## src/rtl/color_dwell_logger.sv

```systemverilog
// Colour dwell logger: measures how long each valid colour code is held
// and queues {code, dwell} records in a small FIFO for a consumer.
//
// Ports:
//   clk        - clock, all state updates on its rising edge
//   rst        - asynchronous active-low reset
//   in[1:0]    - colour code (1 = Blue, 2 = Red, 0/3 invalid)
//   out_ready  - consumer accepts the head record
//   out_valid  - a record is available at the FIFO head
//   out_data   - head record {code, dwell cycles}
//   err        - sticky, an invalid code was sampled
//   drop       - sticky, a record was lost because the FIFO was full
module color_dwell_logger #(
    parameter int CNT_WIDTH = 8,
    parameter int DEPTH     = 4
) (
    input  logic                 clk,
    input  logic                 rst,
    input  logic [1:0]           in,
    input  logic                 out_ready,
    output logic                 out_valid,
    output logic [CNT_WIDTH+1:0] out_data,
    output logic                 err,
    output logic                 drop
);

    localparam int AW = $clog2(DEPTH);
    localparam logic [AW:0] PTR_ONE = {{AW{1'b0}}, 1'b1};
    localparam logic [CNT_WIDTH-1:0] CNT_MAX = {CNT_WIDTH{1'b1}};
    localparam logic [CNT_WIDTH-1:0] CNT_ONE = {{(CNT_WIDTH-1){1'b0}}, 1'b1};

    typedef enum logic {IDLE, TRACK} state_t;

    state_t               state, state_n;
    logic [1:0]           last_code, code_n;
    logic [CNT_WIDTH-1:0] dwell, dwell_n;
    logic                 push, set_err;
    logic                 code_ok;

    logic [CNT_WIDTH+1:0] mem [DEPTH];
    logic [AW:0]          wptr, rptr;
    logic                 empty, full, pop, wr_en, set_drop;

    assign code_ok = (in == 2'h1) || (in == 2'h2);

    always_comb begin
        state_n = state;
        code_n  = last_code;
        dwell_n = dwell;
        push    = 1'b0;
        set_err = 1'b0;
        unique case (state)
            IDLE: begin
                if (code_ok) begin
                    code_n  = in;
                    dwell_n = CNT_ONE;
                    state_n = TRACK;
                end else begin
                    set_err = 1'b1;
                end
            end
            TRACK: begin
                if (!code_ok) begin
                    set_err = 1'b1;
                end else if (in == last_code) begin
                    // saturate rather than wrap
                    dwell_n = (dwell == CNT_MAX) ? dwell : dwell + CNT_ONE;
                end else begin
                    push    = 1'b1;
                    code_n  = in;
                    dwell_n = CNT_ONE;
                end
            end
            default: state_n = IDLE;
        endcase
    end

    // Extra pointer MSB separates full from empty when the indices match
    assign empty    = (wptr == rptr);
    assign full     = (wptr[AW] != rptr[AW]) && (wptr[AW-1:0] == rptr[AW-1:0]);
    assign pop      = !empty && out_ready;
    // A pop in the same cycle frees the slot a full FIFO needs
    assign wr_en    = push && (!full || pop);
    assign set_drop = push && full && !pop;

    assign out_valid = !empty;
    assign out_data  = mem[rptr[AW-1:0]];

    always_ff @(posedge clk or negedge rst) begin
        if (!rst) begin
            state     <= IDLE;
            last_code <= 2'h0;
            dwell     <= '0;
            wptr      <= '0;
            rptr      <= '0;
            err       <= 1'b0;
            drop      <= 1'b0;
        end else begin
            state     <= state_n;
            last_code <= code_n;
            dwell     <= dwell_n;
            if (wr_en) wptr <= wptr + PTR_ONE;
            if (pop)   rptr <= rptr + PTR_ONE;
            if (set_err)  err  <= 1'b1;
            if (set_drop) drop <= 1'b1;
        end
    end

    always_ff @(posedge clk) begin
        if (wr_en) mem[wptr[AW-1:0]] <= {last_code, dwell};
    end

endmodule

```

## config.mk

```make
export PLATFORM = ihp-sg13g2
export DESIGN_NAME = color_dwell_logger
export DESIGN_NICKNAME = d
export VERILOG_FILES = /design/src/rtl/color_dwell_logger.sv
export SDC_FILE = /design/constraint.sdc
export NUM_CORES = 1
export LEC_CHECK = 0
export ABC_CLOCK_PERIOD_IN_PS = 1550
export BUFFER_PORTS_ARGS = -buffer_cell sg13g2_buf_2
export CORE_MARGIN = 24
export CORE_UTILIZATION = 59
export DETAILED_ROUTE_END_ITERATION = 10
export PLACE_DENSITY = 0.89
export SYNTH_ARGS = -nofsm -noshare
export SYNTH_HDL_FRONTEND = slang
export SYNTH_SLANG_ARGS = --single-unit
```

## constraint.sdc

```tcl
create_clock -name clk -period 1.55 [get_ports clk]
set_input_delay 0.0775 -clock clk [delete_from_list [all_inputs] [get_ports clk]]
set_output_delay 0.0775 -clock clk [all_outputs]
set_load 0.01 [all_outputs]
```

==> results of run 1 <==
[metal layers]
layer	up-vias	part of all wire (%)	routed length, um	track usage [%]
Metal1	992	-	-	-
Metal2	870	52	4270	16.0
Metal3	60	44	3590	9.84
Metal4	0	4.0	329	0.0933
Metal5	-	0	0	0
[per-stage QoR]
stage | util, % | cell area (sq um) | setup WS (ps) | hold WS [ps] | total power [mW]
2_1_floorplan | - | 5500 | 396 | 159 | 3.58
3_3_place_gp | 66.2 | 5620 | 212 | 278 | 3.82
3_5_place_dp | 66.2 | 5620 | 155 | 276 | 3.86
4_1_cts | 72.1 | 6120 | 24.1 | 287 | 5.10
5_1_grt | 72.1 | 6130 | 5.04 | 297 | 5.30
6_report | 72.1 | 6130 | 98.6 | 284 | 5.07
[cell usage after synthesis, types with 3 or more instances]
| master | n | share of area, % |
|---|---|---|
| dfrbpq_1 | 59 | 55 |
| mux2_1 | 40 | 14 |
| buf_4 | 6 | 1.7 |
| mux4_1 | 10 | 7.3 |
| nor2_1 | 5 | 0.70 |
| nand2_1 | 10 | 1.4 |
| a221oi_1 | 3 | 0.84 |
| buf_2 | 4 | 0.70 |
| xnor2_1 | 7 | 1.9 |
| a22oi_1 | 3 | 0.62 |
| nor3_1 | 4 | 0.70 |
| nand3_1 | 5 | 0.87 |
| nand4_1 | 7 | 1.5 |
| nor4_2 | 5 | 2.1 |
| o21ai_1 | 7 | 1.2 |
| xor2_1 | 5 | 1.4 |
| nand2b_1 | 3 | 0.52 |
| a21oi_1 | 5 | 0.87 |
| buf_1 | 7 | 0.97 |
| inv_1 | 13 | 1.4 |
[what timing repair did]
action                                  in CTS  in global routing
hold buffers                                 5                  0
hold endpoints to repair                    10                  0
gates resized for setup                      1                  1
endpoints found under the setup margin       5                  5
[area by class of cell]
cell class / instances / share of cell area, %
repair buffers: 48 / 7.05
flip-flops and latches: 59 / 47.2
tie cells: 40 / 4.74
multi-input cells: 132 / 33.0
clock inverters: 5 / 0.444
clock buffers: 17 / 6.40
inverters: 13 / 1.16
[power groups by stage]
stage	sequential, mW	combinational (mW)	clock (mW)
after floorplan	2.62	0.963	0
after global placement	2.66	1.16	0
after detailed placement	2.67	1.20	0
after CTS	2.65	1.22	1.23
after global routing	2.68	1.31	1.31
final	2.65	1.21	1.21
[logic make-up (layout without fill, tap and decap cells)]
| kind of cell | count (synthesis) | in the layout |
|---|---|---|
| compound gates | 19 | 19 |
| xor+xnor | 12 | 12 |
| buf+inv | 32 | 83 |
| flops | 59 | 59 |
| mux | 51 | 51 |
| other cells | 1 | 40 |
| simple gates | 50 | 50 |
[sequential cells by signal (all words and copies together), names as in the netlist]
signal     cells
mem           40
dwell          8
state          1
drop           1
err            1
rptr           3
last_code      2
wptr           3
[layout by cell type, fill, tap and decap left out, drive strengths merged, types with 4 or more instances in the layout]
cell	instances
buf	60
dfrbpq	59
mux2	41
tiehi	40
inv	18
mux4	10
nand2	10
xnor2	7
o21ai	7
nand4	7
nor4	6
xor2	5
a21oi	5
nand3	5
nor2	5
dlygate4sd3	5
nor3	4
[worst paths after layout]
path / from / end / slack (ps) / cells after the start
setup / recovery: in[1] / mem[0][5]$_DFFE_PP_ / 100 / 7
hold / removal: drop$_DFFE_PN0P_ / drop$_DFFE_PN0P_ / 280 / 1
setup reg to reg: wptr[1]$_DFFE_PN0P_ / mem[0][5]$_DFFE_PP_ / 160 / 5
hold reg to reg: drop$_DFFE_PN0P_ / drop$_DFFE_PN0P_ / 280 / 1
max in group asynchronous: rst / dwell[6]$_DFFE_PN0P_ / 900 / 3
min in group asynchronous: rst / rptr[2]$_DFFE_PN0P_ / 350 / 2
[worst max-delay path, delay by kind of cell]
family          cells  cell delay [ps]
compound gates      1              230
buf+inv             3              760
mux                 1              220
simple gates        2              370
==> reports/metrics.cfg, run 1 <==
[logic_synthesis]
synthXorXnorAreaFrac_pct=3.34
synth.distinct_cells=32
post_synth_mux_area_share_pct=21.6
synthSimpleGateAreaFrac_pct=10.1
ys_seq_elements=59
synth.yosys.seq_area_share_pct=55.4
yosys_warnings=1
ys.flop_type=dfrbpq_1
netlist_area_sq_um=5210
synth_compound_area_share_pct=3.79
syn_area_per_cell_sq_um=23.3
synth_comb_area_leader=multiplexers
synthCells=224

[die]
rows=24
die_area_sq_um=20200
die-height_um=142
coreArea_sq_um=8490
die_x_um=142
ios=18
initial_core_util_pct=61.4
num_tap_cells=0

[final_layout]
n_fill_cell=367
area_growth_pct=17.5
drive_gt1_share_pct=14.6
final_nets=316
multiInputGateArea_sq_um=2020
diodes=0
seq_area_sq_um=2890
layout.cells.non_filler=314

[worst_hold_path]
hold_path.class=reg -> reg

[worst_setup_path]
crit_fanout=8
path_class=in -> reg
crit_path_start_kind=input port
path_cells=dlygate4sd3_1, buf_2, nor2b_2, a22oi_1, nor4_2, buf_1, mux2_1
cp.required_ps=1760
endpoint_kind=flip-flop
slowest_stage=dlygate4sd3_1
critical-path-max-stage-delay_ps=350
worstPathArrival_ps=1660

[pwr]
clkPwrFrac_pct=23.9
p_int_mw=4.01
switching_share_pct=20.9
peakVddDrop_uv=17600
powerDensity_nw_per_um2=827
p_sw_mw=1.06
p_comb_share_pct=23.8
p_leak_nw=188
seq_power_share_pct=52.3

[routing]
drt.antenna.violating_nets=0
viasPerCell=6.12
drtIter0Drc=125
vias=1922
post_drt_wl_per_cell_um=26.1
drc=0
drtPass1Iterations=4
drt_wl_total_mm=8.20

[grt]
grt-ovfl-total=0
grt_usage_pct=6.31
antenna_found_initial=0
grt_max_degree=17
grt_pass1_wl_mm=13.6
grt_pass1_vias=2012

[cts]
clock_path_buffers=2
htreeDepth=4
clk_latency_ps=330
cts_setup_buffers=0
cts_root_buf=buf_4
cts-buffers-inserted=17
tritoncts=built
path_clk_slew_ps=30
cts.sinks=59

[sta]
fin_setup_tns_ps=0
hold_viol_final=0
slew_headroom_pct=86.1
final-setup-viol-count=0
min_period_ps=1450
maxSlewViolCount=0
max_freq_ghz=0.689
finClkSkew_ps=3.05
grt_setup_unrepaired=no
worst_pin_slew_ps=348
fanout_violations=1
min_period_over_period_pct=93.6

[job]
maxCapViolations=0

[place]
place_congestion=0.492
dp.cells=287
dp_hpwl_mm=5.88
port_buffers=17

[outcome]
violations=max-fanout violations
status=finished, violations left

(Power assumes the default switching activity.)
==> run 2: changes to the inputs <==
- PLACE_DENSITY: 0.89 -> 0.81
==> run 2 against run 1 <==
Effect of this change:
- the flow still finishes with violations (max-fanout violations)
- clock-buffer cell count unchanged
- clock skew decreased by 0.76 ps
- via count decreased by 3.2%
- final cell count unchanged
- clock power about the same
- global-route usage decreased by 0.45 points
- worst hold slack improved by 9.8 ps
- worst setup slack improved by 38 ps
- utilization about the same
- maximum frequency increased by 2.7%
- sequential power about the same
- power about the same
==> reports/metrics.cfg, run 2 (same netlist as run 1, synthesis figures left out) <==
[outcome]
status=finished, violations left
violations=max-fanout violations

[worst_setup_path]
cpLargestDelayFamily=buffers and inverters
crit_fanout=8  ; unchanged
path_cells=dlygate4sd3_1, buf_2, nor2b_2, a22oi_1, nor4_2, buf_1, mux2_1
slowest_stage=dlygate4sd3_1
path_class=in -> reg
crit_path_start_kind=input port
endpoint_kind=flip-flop
critical-path-max-stage-delay_ps=350  ; about the same
ff2ff_setup_slack_ps=160  ; about the same
worstPathArrival_ps=1630  ; -30 ps
cp.required_ps=1760  ; about the same
path_buf_inv=3  ; unchanged

[grt]
grt-ovfl-total=0  ; unchanged
grt_usage_pct=5.85  ; -0.45 points
grt_max_degree=17  ; unchanged
grt_pass1_vias=1915  ; -4.8%
grt_pass1_wl_mm=12.7  ; -7.0%
antenna_found_initial=0  ; unchanged

[pwr]
p_leak_nw=187  ; -0.64%
finalPower_mw=5.07  ; about the same
peakVddDrop_uv=4380  ; -75%
powerDensity_nw_per_um2=827  ; about the same

[sta]
min_period_ps=1410  ; -37.5 ps
worst_pin_slew_ps=397  ; +49.0 ps
grt_setup_unrepaired=no
min_period_over_period_pct=91.2  ; -2.4 points
final-setup-viol-count=0  ; unchanged
fanout_violations=1  ; unchanged
slew_headroom_pct=84.2  ; -2.0 points
maxSlewViolCount=0  ; unchanged
hold_viol_final=0  ; unchanged
finClkSkew_ps=2.29  ; -0.762 ps
timing.hold.ws_ps=294  ; +9.78 ps
fin_setup_tns_ps=0  ; unchanged
max_freq_ghz=0.707  ; +2.7%

[routing]
drtIter0Drc=97  ; -22%
drt.antenna.violating_nets=0  ; unchanged
drc=0  ; unchanged
drtPass1Iterations=4  ; unchanged
viasPerCell=5.93  ; -3.2%
drt_wl_total_mm=7.93  ; -3.2%
post_drt_wl_per_cell_um=25.3  ; -3.2%
vias=1861  ; -3.2%

[cts]
cts_setup_buffers=0  ; unchanged
path_clk_slew_ps=30  ; about the same
cts_root_buf=buf_4
clock_path_buffers=2  ; unchanged
tritoncts=built
cts-buffers-inserted=17  ; unchanged
htreeDepth=4  ; unchanged
cts.sinks=59  ; unchanged
clk_latency_ps=330  ; about the same

[job]
maxCapViolations=0  ; unchanged

[die]
die_x_um=142  ; unchanged
coreArea_sq_um=8490  ; unchanged
die-height_um=142  ; unchanged
initial_core_util_pct=61.4  ; unchanged
rows=24  ; unchanged
ios=18  ; unchanged
num_tap_cells=0  ; unchanged
die_area_sq_um=20200  ; unchanged

[final_layout]
area_growth_pct=17.5  ; about the same
n_fill_cell=363  ; -1.1%
drive_gt1_share_pct=14.0  ; -0.64 points
diodes=0  ; unchanged
layout.cells.non_filler=314  ; unchanged
final_nets=316  ; unchanged
final_common_cell=dfrbpq_1
final_cell_mix=59 x dfrbpq_1, 40 x mux2_1, 40 x tiehi
largest_reg_flops=40  ; unchanged

[worst_hold_path]
hold_path.class=reg -> reg

[place]
place_congestion=0.488  ; -0.91%
dp.cells=287  ; unchanged
port_buffers=17  ; unchanged
dp_hpwl_mm=5.75  ; -2.3%

[run 2: worst reg2reg max path, delay by kind of cell, from the launching register on]
| family | cells | stage delay, ps |
|---|---|---|
| simple gates | 2 | 350 |
| buf+inv | 1 | 260 |
| compound gates | 1 | 240 |
| mux | 1 | 210 |
| flops | 1 | 230 |
[run 2: path summary, 6_finish.rpt]
kind / startpoint / end / cells after the start
worst max-delay path: in[1] / mem[3][6]$_DFFE_PP_ / 7
worst min-delay path: rptr[2]$_DFFE_PN0P_ / rptr[2]$_DFFE_PN0P_ / 1
worst max register to register: last_code[0]$_DFFE_PN0P_ / mem[3][6]$_DFFE_PP_ / 5
worst min register to register: rptr[2]$_DFFE_PN0P_ / rptr[2]$_DFFE_PN0P_ / 1
max in group asynchronous: rst / dwell[4]$_DFFE_PN0P_ / 3
min in group asynchronous: rst / state$_DFF_PN0_ / 2
[run 2: area by class of cell]
type | count | area [sq um] | share of cell area (%)
clock buffers | 17 | 392 | 6.40
clock inverters | 5 | 27.2 | 0.444
inverters | 13 | 70.8 | 1.15
multi-input cells | 132 | 2020 | 33.0
flip-flops and latches | 59 | 2890 | 47.2
tie cells | 40 | 290 | 4.74
repair buffers | 48 | 434 | 7.08
[run 2: timing repair]
item	CTS	global route
hold endpoints to repair	10	0
endpoints found under the setup margin	7	7
hold buffers	5	0
gates resized for setup	1	2
[run 2: where the power goes]
part,internal (mW),switching (mW)
clock,0.785,0.428
sequential,2.51,0.135
combinational,0.719,0.496
[run 2: per-layer routing]
layer	GRT usage [%]	routed length, um
Metal4	0	220
Metal5	0	0
Metal3	8.78	3440
Metal2	15.4	4270
[run 2: metrics by stage]
stage / cell area (sq um) / utilization (%) / setup slack, ps
global route: 6130 / 72.2 / 57.6
floorplan: 5500 / - / 396
global placement: 5620 / 66.2 / 205
CTS: 6120 / 72.1 / 14.5
detailed placement: 5620 / 66.2 / 162
finish: 6130 / 72.2 / 136
==> run 3: changes to the inputs <==
==> constraint.sdc (replaced) <==
create_clock -name clk -period 1.55 [get_ports clk]
set_input_delay 0.0775 -clock clk [delete_from_list [all_inputs] [get_ports clk]]
set_output_delay 0.0775 -clock clk [all_outputs]
set_load 0.05 [all_outputs]
==> run 3 against run 2 <==
Effect of this change:
- sequential share of layout area grew 0.056 points
- worst setup slack worse by 30 ps
- first-iteration DRC count fell by 20%
- critical path depth decreased by 3
- the flow still finishes with violations (max-fanout violations)
- largest cell class unchanged
==> reports/metrics.cfg, run 3 (same netlist as run 1, synthesis figures left out) <==
[outcome]
status=finished, violations left
violations=max-fanout violations

[cts]
clock_path_buffers=2  ; unchanged
cts-buffers-inserted=17  ; unchanged
hold_buffers=5  ; unchanged
cts_root_buf=buf_4
ctsResizeCount=0  ; -1
clk_latency_ps=330  ; about the same
cts_setup_buffers=0  ; unchanged
htreeDepth=4  ; unchanged
tritoncts=built
cts.sinks=59  ; unchanged
path_clk_slew_ps=30  ; about the same

[routing]
drc=0  ; unchanged
drt_wl_total_mm=7.77  ; -2.1%
drt.antenna.violating_nets=0  ; unchanged
post_drt_wl_per_cell_um=24.7  ; -2.1%
viasPerCell=5.87  ; -0.91%
drtPass1Iterations=4  ; unchanged
vias=1844  ; -0.91%
drtIter0Drc=78  ; -20%

[grt]
grt_usage_pct=5.79  ; -0.061 points
antenna_found_initial=0  ; unchanged
grt_pass1_wl_mm=12.6  ; -0.85%
grt-ovfl-total=0  ; unchanged
grt_max_degree=17  ; unchanged
grt_pass1_vias=2004  ; +4.6%

[worst_setup_path]
endpoint_kind=output port
crit_fanout=8  ; unchanged
crit_path_start_kind=flip-flop
worstPathArrival_ps=1370  ; -260 ps
path_class=reg -> out
cp.required_ps=1470  ; -290 ps

[die]
die_area_sq_um=20200  ; unchanged
rows=24  ; unchanged
coreArea_sq_um=8490  ; unchanged
num_tap_cells=0  ; unchanged
die_x_um=142  ; unchanged
die-height_um=142  ; unchanged
initial_core_util_pct=61.4  ; unchanged
ios=18  ; unchanged

[final_layout]
largest_reg_flops=40  ; unchanged
design_area_sq_um=6120  ; -0.12%
final_common_cell=dfrbpq_1
final_cell_mix=59 x dfrbpq_1, 40 x mux2_1, 40 x tiehi
diodes=0  ; unchanged
utilization_pct=72.1  ; -0.086 points
drive_gt1_share_pct=13.7  ; -0.32 points
area_growth_pct=17.4
final_nets=316  ; unchanged

[sta]
final.setup.worst_slack_ps=106  ; -30.2 ps
finClkSkew_ps=5.96  ; +3.67 ps
fin_setup_tns_ps=0  ; unchanged
fanout_violations=1  ; unchanged
maxSlewViolCount=0  ; unchanged
grt_setup_unrepaired=no
min_period_ps=1440  ; +30.2 ps
final-setup-viol-count=0  ; unchanged
max_freq_ghz=0.692  ; -2.1%
hold_viol_final=0  ; unchanged
worst_pin_slew_ps=394  ; -2.54 ps
timing.hold.ws_ps=288  ; -6.03 ps
slew_headroom_pct=84.3  ; +0.10 points
min_period_over_period_pct=93.2  ; +1.9 points

[worst_hold_path]
hold_path.class=reg -> reg

[place]
place_congestion=0.487  ; -0.14%
dp_hpwl_mm=5.58  ; -3.0%
port_buffers=17  ; unchanged
placed_cell_area_sq_um=5620  ; about the same
dp_slack_ps=220  ; +58.7 ps

[pwr]
p_leak_nw=191  ; +2.2%
peakVddDrop_uv=8300  ; +90%
powerDensity_nw_per_um2=858  ; +3.7%

[job]
maxCapViolations=0  ; unchanged

-- run 3: cell types whose count changed in the layout (fill, tap and decap cells not counted) --
cell,delta
buf_1,+1
buf_4,-1
-- run 3: final cells by class --
cell class,instances,area (sq um)
clock inverters,5,27.2
flip-flops and latches,59,2890
repair buffers,48,426
fillers,350,2370
tie cells,40,290
clock buffers,17,392
inverters,13,70.8
multi-input cells,132,2020
-- run 3: metal layers --
| metal | wire [um] | share of wire (%) | GRT usage [%] | up-vias |
|---|---|---|---|---|
| Metal1 | - | - | - | 995 |
| Metal2 | 4290 | 55 | 14.9 | 820 |
| Metal3 | 3350 | 43 | 8.86 | 29 |
| Metal4 | 123 | 1.6 | 0.140 | 0 |
| Metal5 | 0 | 0 | 0 | - |
-- run 3: final timing paths --
path                                     startpoint  cells past startpoint              endpoint  slack, ps
setup / recovery                rptr[1]$_DFFE_PN0P_                      4           out_data[1]        110
hold / removal                     drop$_DFFE_PN0P_                      1      drop$_DFFE_PN0P_        290
setup reg to reg           last_code[0]$_DFFE_PN0P_                      5   mem[3][9]$_DFFE_PP_        220
hold reg to reg                    drop$_DFFE_PN0P_                      1      drop$_DFFE_PN0P_        290
max in group asynchronous                       rst                      3  dwell[5]$_DFFE_PN0P_        910
min in group asynchronous                       rst                      2      drop$_DFFE_PN0P_        360
-- run 3: worst max-delay path, stage by stage (launching register included) --
cell and delay, ps:
dfrbpq_1 190, buf_1 190, buf_1 320, mux4_1 200
buf_2 140
-- run 3: through the flow --
step	total power, mW	instances
after floorplan	3.77	263
after global placement	4.02	287
after detailed placement	4.05	287
after CTS	5.28	314
after global routing	5.47	314
final	5.25	314
-- run 3: report_power, final --
group          switching [mW]  internal [mW]
Combinational           0.673          0.718
Sequential              0.138           2.51
Clock                   0.430          0.785
Total                    1.24           4.01
